[config.mk]
export PLATFORM = asap7
export DESIGN_NAME = serial_byte_rx
export DESIGN_NICKNAME = d
export VERILOG_FILES = /design/src/rtl/serial_rx_pkg.sv /design/src/rtl/rx_bit_counter.sv /design/src/rtl/serial_byte_rx.sv
export SDC_FILE = /design/constraint.sdc
export NUM_CORES = 1
export LEC_CHECK = 0
export BUFFER_PORTS_ARGS = -buffer_cell BUFx3_ASAP7_75t_R
export CAP_MARGIN = 15
export CORE_MARGIN = 1
export CORE_UTILIZATION = 62
export CORNER = TC
export CTS_CLUSTER_SIZE = 40
export DETAILED_ROUTE_END_ITERATION = 8
export GPL_ROUTABILITY_DRIVEN = 0
export GPL_TIMING_DRIVEN = 0
export PLACE_DENSITY = 0.87
export REMOVE_ABC_BUFFERS = 1
export SKIP_CTS_REPAIR_TIMING = 1
export SYNTH_ARGS = -nofsm -noshare
export SYNTH_HDL_FRONTEND = slang
export SYNTH_SLANG_ARGS = --single-unit
[constraint.sdc]
# times in ps, capacitances in fF
create_clock -name clk -period 425 [get_ports clk]
set_clock_uncertainty 15 [all_clocks]
set_input_delay 85 -clock clk [delete_from_list [all_inputs] [get_ports clk]]
set_output_delay 85 -clock clk [all_outputs]
set_load 5 [all_outputs]
[src/rtl/serial_rx_pkg.sv]
// Shared definitions for the serial byte receiver: FSM state encoding and
// the line levels of the start and stop bits.
package serial_rx_pkg;

  typedef enum logic [1:0] {
    IDLE   = 2'd0,
    DATA   = 2'd1,
    PARITY = 2'd2,
    STOP   = 2'd3
  } rx_state_e;

  localparam logic START_BIT = 1'b0;
  localparam logic STOP_BIT  = 1'b1;

endpackage

[src/rtl/rx_bit_counter.sv]
// Data-bit counter for the serial receiver: clear on start bit, count data bits,
// flag the last data bit so the FSM can leave DATA on the same strobe.
module rx_bit_counter #(
  parameter int DATA_W = 8,
  parameter int CNT_W  = $clog2(DATA_W + 1)
) (
  input  logic clk,
  input  logic rst,
  input  logic bit_en,
  input  logic clr,
  input  logic inc,
  output logic tc
);

  logic [CNT_W-1:0] cnt_q, cnt_d;

  always_comb begin
    cnt_d = cnt_q;
    if (clr) begin
      cnt_d = '0;
    end else if (inc && bit_en) begin
      cnt_d = cnt_q + 1'b1;
    end
  end

  // NOTE: sequential state uses non-blocking assignments so every flop samples
  // the pre-edge value of its neighbours, independent of process order.
  always_ff @(posedge clk or posedge rst) begin
    if (rst) begin
      cnt_q <= '0;
    end else begin
      cnt_q <= cnt_d;
    end
  end

  // The count tops out at DATA_W after the last bit, so it never wraps.
  assign tc = bit_en && (cnt_q == CNT_W'(DATA_W - 1));

endmodule

[src/rtl/serial_byte_rx.sv]
// Strobed serial frame receiver: start bit, DATA_W bits LSB first, optional
// even parity, stop bit; reports each frame with a one-clock status pulse.
module serial_byte_rx
  import serial_rx_pkg::*;
#(
  parameter int DATA_W    = 8,
  parameter int PARITY_EN = 1
) (
  input  logic              clk,
  input  logic              rst,
  input  logic              din,
  input  logic              bit_en,
  output logic [DATA_W-1:0] data_out,
  output logic              valid,
  output logic              par_err,
  output logic              frame_err,
  output logic              busy
);

  rx_state_e         state_q, state_d;
  logic [DATA_W-1:0] sh_q, sh_d;
  logic [DATA_W-1:0] dout_q, dout_d;
  logic [DATA_W:0]   sh_in;
  logic              par_mis_q, par_mis_d;
  logic              valid_q, valid_d;
  logic              par_err_q, par_err_d;
  logic              frame_err_q, frame_err_d;
  logic              cnt_clr, cnt_inc, cnt_tc;

  rx_bit_counter #(
    .DATA_W (DATA_W)
  ) u_bit_counter (
    .clk    (clk),
    .rst    (rst),
    .bit_en (bit_en),
    .clr    (cnt_clr),
    .inc    (cnt_inc),
    .tc     (cnt_tc)
  );

  // New bit enters at the MSB so the first received bit ends up at bit 0.
  assign sh_in = {din, sh_q};

  // NOTE: every signal assigned in this block gets a default first, so no path
  // leaves a value unassigned and no latch is inferred.
  always_comb begin
    state_d     = state_q;
    sh_d        = sh_q;
    dout_d      = dout_q;
    par_mis_d   = par_mis_q;
    valid_d     = 1'b0;
    par_err_d   = 1'b0;
    frame_err_d = 1'b0;
    cnt_clr     = 1'b0;
    cnt_inc     = 1'b0;

    if (bit_en) begin
      unique case (state_q)
        IDLE: begin
          if (din == START_BIT) begin
            state_d   = DATA;
            cnt_clr   = 1'b1;
            par_mis_d = 1'b0;
          end
        end
        DATA: begin
          sh_d    = sh_in[DATA_W:1];
          cnt_inc = 1'b1;
          if (cnt_tc) begin
            state_d = (PARITY_EN != 0) ? PARITY : STOP;
          end
        end
        PARITY: begin
          par_mis_d = (^sh_q) ^ din;
          state_d   = STOP;
        end
        STOP: begin
          state_d = IDLE;
          if (din != STOP_BIT) begin
            frame_err_d = 1'b1;
          end else if (par_mis_q) begin
            par_err_d = 1'b1;
          end else begin
            valid_d = 1'b1;
            dout_d  = sh_q;
          end
        end
        default: state_d = IDLE;
      endcase
    end
  end

  always_ff @(posedge clk or posedge rst) begin
    if (rst) begin
      state_q     <= IDLE;
      sh_q        <= '0;
      dout_q      <= '0;
      par_mis_q   <= 1'b0;
      valid_q     <= 1'b0;
      par_err_q   <= 1'b0;
      frame_err_q <= 1'b0;
    end else begin
      state_q     <= state_d;
      sh_q        <= sh_d;
      dout_q      <= dout_d;
      par_mis_q   <= par_mis_d;
      valid_q     <= valid_d;
      par_err_q   <= par_err_d;
      frame_err_q <= frame_err_d;
    end
  end

  assign data_out  = dout_q;
  assign valid     = valid_q;
  assign par_err   = par_err_q;
  assign frame_err = frame_err_q;
  assign busy      = (state_q != IDLE);

endmodule

==> flow_summary.toml, run 1 <==
[run_status]
status = "complete, no violations"

[layout]
layout.nets = 163
drive_gt1_share_pct = 29.1
fill_cells = 126
antennaDiodeCount = 0
fin_cells = 196
synthToLayoutAreaGrowth_pct = 19.4
final_cell_mix = "26 x DFFASRHQNx1, 26 x TIEHIx1, 21 x INVx1"

[global_routing]
grt_overflow = 0
grt_start_max_net_pins = 27
grt_first_pass_wirelength_um = 474
grt_pass1_vias = 1057
grt_usage_pct = 6.39

[hold_path]
hp-class = "in2reg"

[floorplanning]
num_rows = 19
start_util_pct = 66.7
core_um2 = 27.7
die_area_um2 = 55.7
fp.dieH_um = 7.46
ios = 16
die_w_um = 7.46

[worst_setup_path]
cp.required_ps = 449
worst-setup-path-type = "reg2reg"
worstSetupEndpointType = "flop"
critPathMaxFanout = 12
start_kind = "flop"
cp.arrival_ps = 344

[synthesis]
synth_seq_cells = 26
netlist_area_um2 = 18.5
syn_avg_cell_area_um2 = 0.158
synth_top_area_share_pct = 53.3
yosysWarnings = 1
ys_seq_area_share_pct = 53.3
yosysTopAreaCell = "DFFASRHQNx1"
synth_cells = 117
synthDistinctLibCells = 21
synthTopCellsByArea = "DFFASRHQNx1 53%, NAND2x1 6.2%, XNOR2x2 5.2%"

[route]
wirelength_um = 280
firstDrtPassIters = 3
wl_per_cell_um = 1.43
vias = 1123
via_per_inst = 5.73
ant_nets = 0
drtIter0Drc = 30
drc = 0

[timing]
post-route-min-period_ps = 320
setup_violations = 0
hold_viol = 0
grt_setup_unrepaired = "no"
tns_ps = 0
worst_pin_slew_ps = 219
slew_violations = 0
max_freq_mhz = 3130
slew-limit-headroom_pct = 31.5
post-route-period-util_pct = 75.2

[clock_tree]
clock-sinks = 26
cts_made_buffers = 3
clock_latency_ps = 50
cts_buffer_depth = 2
clock-root-buffer = "BUFx2"
clk_pin_slew_ps = 42
cts_tree = "done"
htree_num_levels = 1

[run]
cap_violations = 0

[place]
dp_cells = 192
place_hpwl_um = 206
portBuffers = 15

[pwr]
power_density_nw_per_um2 = 16000
vdd_drop_max_v = 0.00748
finalPower_mw = 0.352
p_leak_nw = 14.3
==> report_power, final <==
| group | total, mW | internal [mW] | switching (mW) | leakage [nW] |
|---|---|---|---|---|
| logic | 0.173 | 0.0877 | 0.0850 | 9.36 |
| clock network | 0.0364 | 0.0152 | 0.0211 | 0.443 |
| registers | 0.143 | 0.111 | 0.0317 | 4.48 |
==> registers in the layout, summed over array words and instances, names as in the netlist <==
| name | count |
|---|---|
| u_bit_counter.cnt_q | 4 |
| frame_err | 1 |
| par_err | 1 |
| par_mis_q | 1 |
| state_q | 2 |
| sh_q | 8 |
| data_out | 8 |
| valid | 1 |
==> critical path, cell delays in order (launching register included) <==
cell         delay (ps)
DFFASRHQNx1          93
INVx2                24
OR3x1                74
OR4x1                61
XNOR2x1              18
AND2x4               21
==> layout make-up <==
cell class	instances	area (um2)	area share [%]
tie cells	26	1.14	5.15
inverters	22	0.977	4.43
well taps	38	1.11	5.02
multi-input cells	65	7.29	33.0
clock buffers	4	0.394	1.78
flip-flops and latches	26	9.86	44.6
repair buffers	15	1.31	5.94
==> worst paths after layout <==
check / from / to / slack [ps] / cells after the start
max in group asynchronous: rst / u_bit_counter.cnt_q[2]$_DFFE_PP0P_ / 290 / 2
max reg2reg: state_q[1]$_DFFE_PP0P_ / u_bit_counter.cnt_q[3]$_DFFE_PP0P_ / 105 / 5
max: state_q[1]$_DFFE_PP0P_ / u_bit_counter.cnt_q[3]$_DFFE_PP0P_ / 105 / 5
min: din / frame_err$_DFF_PP0_ / 39 / 3
min in group asynchronous: rst / frame_err$_DFF_PP0_ / 65 / 2
min reg2reg: sh_q[0]$_DFFE_PP0P_ / sh_q[0]$_DFFE_PP0P_ / 48 / 1
==> per-layer routing <==
layer	wire length (um)	vias up	GRT usage [%]
M5	8	0	2.07
M1	-	415	-
M4	13	11	1.30
M7	0	-	0
M3	154	44	14.3
M6	0	0	0
M2	103	653	13.4
==> metrics by stage <==
step / hold WS [ps] / worst slack, ps / utilization [%] / instance area, um2
detailed placement: 51.6 / 102 / 78.3 / 21.7
global placement: 51.3 / 105 / 78.3 / 21.7
finish: 38.9 / 105 / 79.7 / 22.1
CTS: 38.4 / 106 / 79.7 / 22.1
global route: 37.1 / 99.9 / 79.7 / 22.1
floorplan: 48.4 / 133 / - / 19.3
==> synthesized netlist by cell type <==
master	number
AO22x2	1
BUFx6f	1
OR4x1	3
NAND2x1	13
AOI21x1	8
AO32x1	1
AND3x1	3
OA21x2	9
TIEHIx1	1
OR3x1	4
XNOR2x2	6
AND2x2	8
AO21x1	1
AND2x4	1
INVx2	1
XNOR2x1	4
AND5x2	1
INVx1	21
BUFx3	2
OAI21x1	2
DFFASRHQNx1	26
==> logic make-up (layout without fill, tap and decap cells) <==
| kind of cell | Yosys count | count (layout) | synth area share [%] |
|---|---|---|---|
| and+or+nand+nor | 33 | 33 | 17.3 |
| xor gates and xnor gates | 10 | 10 | 8.99 |
| buffers and inverters | 25 | 41 | 7.02 |
| DFF | 26 | 26 | 53.3 |
| AOI/OAI and AO/OA | 22 | 22 | 13.2 |
| other | 1 | 26 | 0.237 |
No activity file was read; power rests on OpenSTA's default activity.
==> run 2, diff against run 1 <==
Settings changed: CORE_UTILIZATION 62 to 52, PLACE_DENSITY 0.87 to 0.79.
Clock period 425 ps to 275 ps, I/O delays scaled along.
==> flow_summary.toml, run 2 (synthesized netlist as in run 1, its figures left out) <==
[timing]
hold_viol = 0
setup_violations = 0
hold_ws_ps = 8.85
slew-limit-headroom_pct = 33.1
slew_violations = 0
tns_ps = 0
max_freq_mhz = 3750
post-route-period-util_pct = 97.0
post-route-min-period_ps = 267
worst_pin_slew_ps = 214

[layout]
drive_gt1_share_pct = 32.7
regArea_um2 = 9.86
synthToLayoutAreaGrowth_pct = 23.4
antennaDiodeCount = 0
fin_cells = 207
layout.nets = 170
final_cell_mix = "26 x DFFASRHQNx1, 26 x TIEHIx1, 22 x BUFx3"
fill_cells = 175
fin_util_pct = 68.4
multi_input_area_um2 = 7.30

[worst_setup_path]
cp.required_ps = 205
cp.arrival_ps = 197
worst-setup-path-type = "reg2out"
max_stage_delay_ps = 77
path_common_cell = "BUFx3"
critical-path-slowest-cell = "DFFASRHQNx1"
r2r_slack_ps = 19
start_kind = "flop"
crit_buf_inv = 2
worstSetupEndpointType = "output pin"
critPathMaxFanout = 5
crit_chain = "BUFx3 > NAND2x1 > BUFx3"
critical-path-top-delay-family = "flip-flops"

[run]
cap_violations = 0

[run_status]
status = "complete, no violations"

[place]
place_hpwl_um = 194
portBuffers = 15
dp_cells = 196

[pwr]
p_leak_nw = 15.2
vdd_drop_max_v = 0.0131
power_density_nw_per_um2 = 24500

[floorplanning]
fp.dieH_um = 7.96
num_rows = 21
die_area_um2 = 63.4
start_util_pct = 55.4
core_um2 = 33.4
die_w_um = 7.96
ios = 16

[route]
drtIter0Drc = 15
drc = 0
firstDrtPassIters = 2
vias = 1099
wirelength_um = 266
ant_nets = 0
wl_per_cell_um = 1.29
via_per_inst = 5.31

[clock_tree]
cts_buffer_depth = 2
clk_pin_slew_ps = 42
cts_made_buffers = 3
cts_tree = "done"
clock-sinks = 26
htree_num_levels = 1
clock-root-buffer = "BUFx2"
clock_latency_ps = 50

[global_routing]
grt_pass1_vias = 1106
grt_overflow = 0
grt_start_max_net_pins = 27
grt_usage_pct = 5.91
grt_first_pass_wirelength_um = 473

[hold_path]
hp-class = "in2reg"
run 2: worst reg2reg max path: stages (launching register included):
cell	delay [ps]
DFFASRHQNx1	83
XNOR2x2	39
XNOR2x1	24
XNOR2x1	26
XNOR2x1	25
AO32x1	26
run 2: worst paths after layout:
kind	end	start	cells past startpoint
min	frame_err$_DFF_PP0_	din	3
max	busy	state_q[1]$_DFFE_PP0P_	3
max in group asynchronous	sh_q[4]$_DFFE_PP0P_	rst	2
min reg2reg	state_q[1]$_DFFE_PP0P_	u_bit_counter.cnt_q[3]$_DFFE_PP0P_	1
max reg2reg	par_mis_q$_DFFE_PP0P_	sh_q[3]$_DFFE_PP0P_	5
min in group asynchronous	par_err$_DFF_PP0_	rst	2
run 2: where the power goes:
| group | switching (mW) | internal [mW] |
|---|---|---|
| Sequential | 0.0451 | 0.172 |
| Combinational | 0.136 | 0.149 |
| Clock | 0.0327 | 0.0235 |
run 2: cell type report:
cell class | instances | area share [%]
Sequential cell | 26 | 43.2
Multi-Input combinational cell | 65 | 32.0
Timing Repair Buffer | 22 | 8.43
Tap cell | 42 | 5.37
Tie cell | 26 | 4.98
Inverter | 22 | 4.28
Clock buffer | 4 | 1.73
run 2: metal layers:
metal,share of wire (%),track usage [%],routed length (um),vias up
M7,0,0,0,-
M6,0,0,0,0
M1,-,-,-,429
M5,3.8,2.27,10,0
M2,35,12.4,92,598
M4,8.3,1.71,22,15
M3,53,12.6,140,57
run 2: per-stage QoR:
| step | power [mW] | area (um2) | setup WS, ps |
|---|---|---|---|
| after floorplan | 0.438 | 19.3 | -17.1 |
| after global placement | 0.486 | 21.8 | -32.7 |
| after detailed placement | 0.491 | 21.8 | -35.2 |
| after CTS | 0.546 | 22.2 | -41.0 |
| after global routing | 0.579 | 22.8 | -0.428 |
| final | 0.559 | 22.8 | 8.17 |
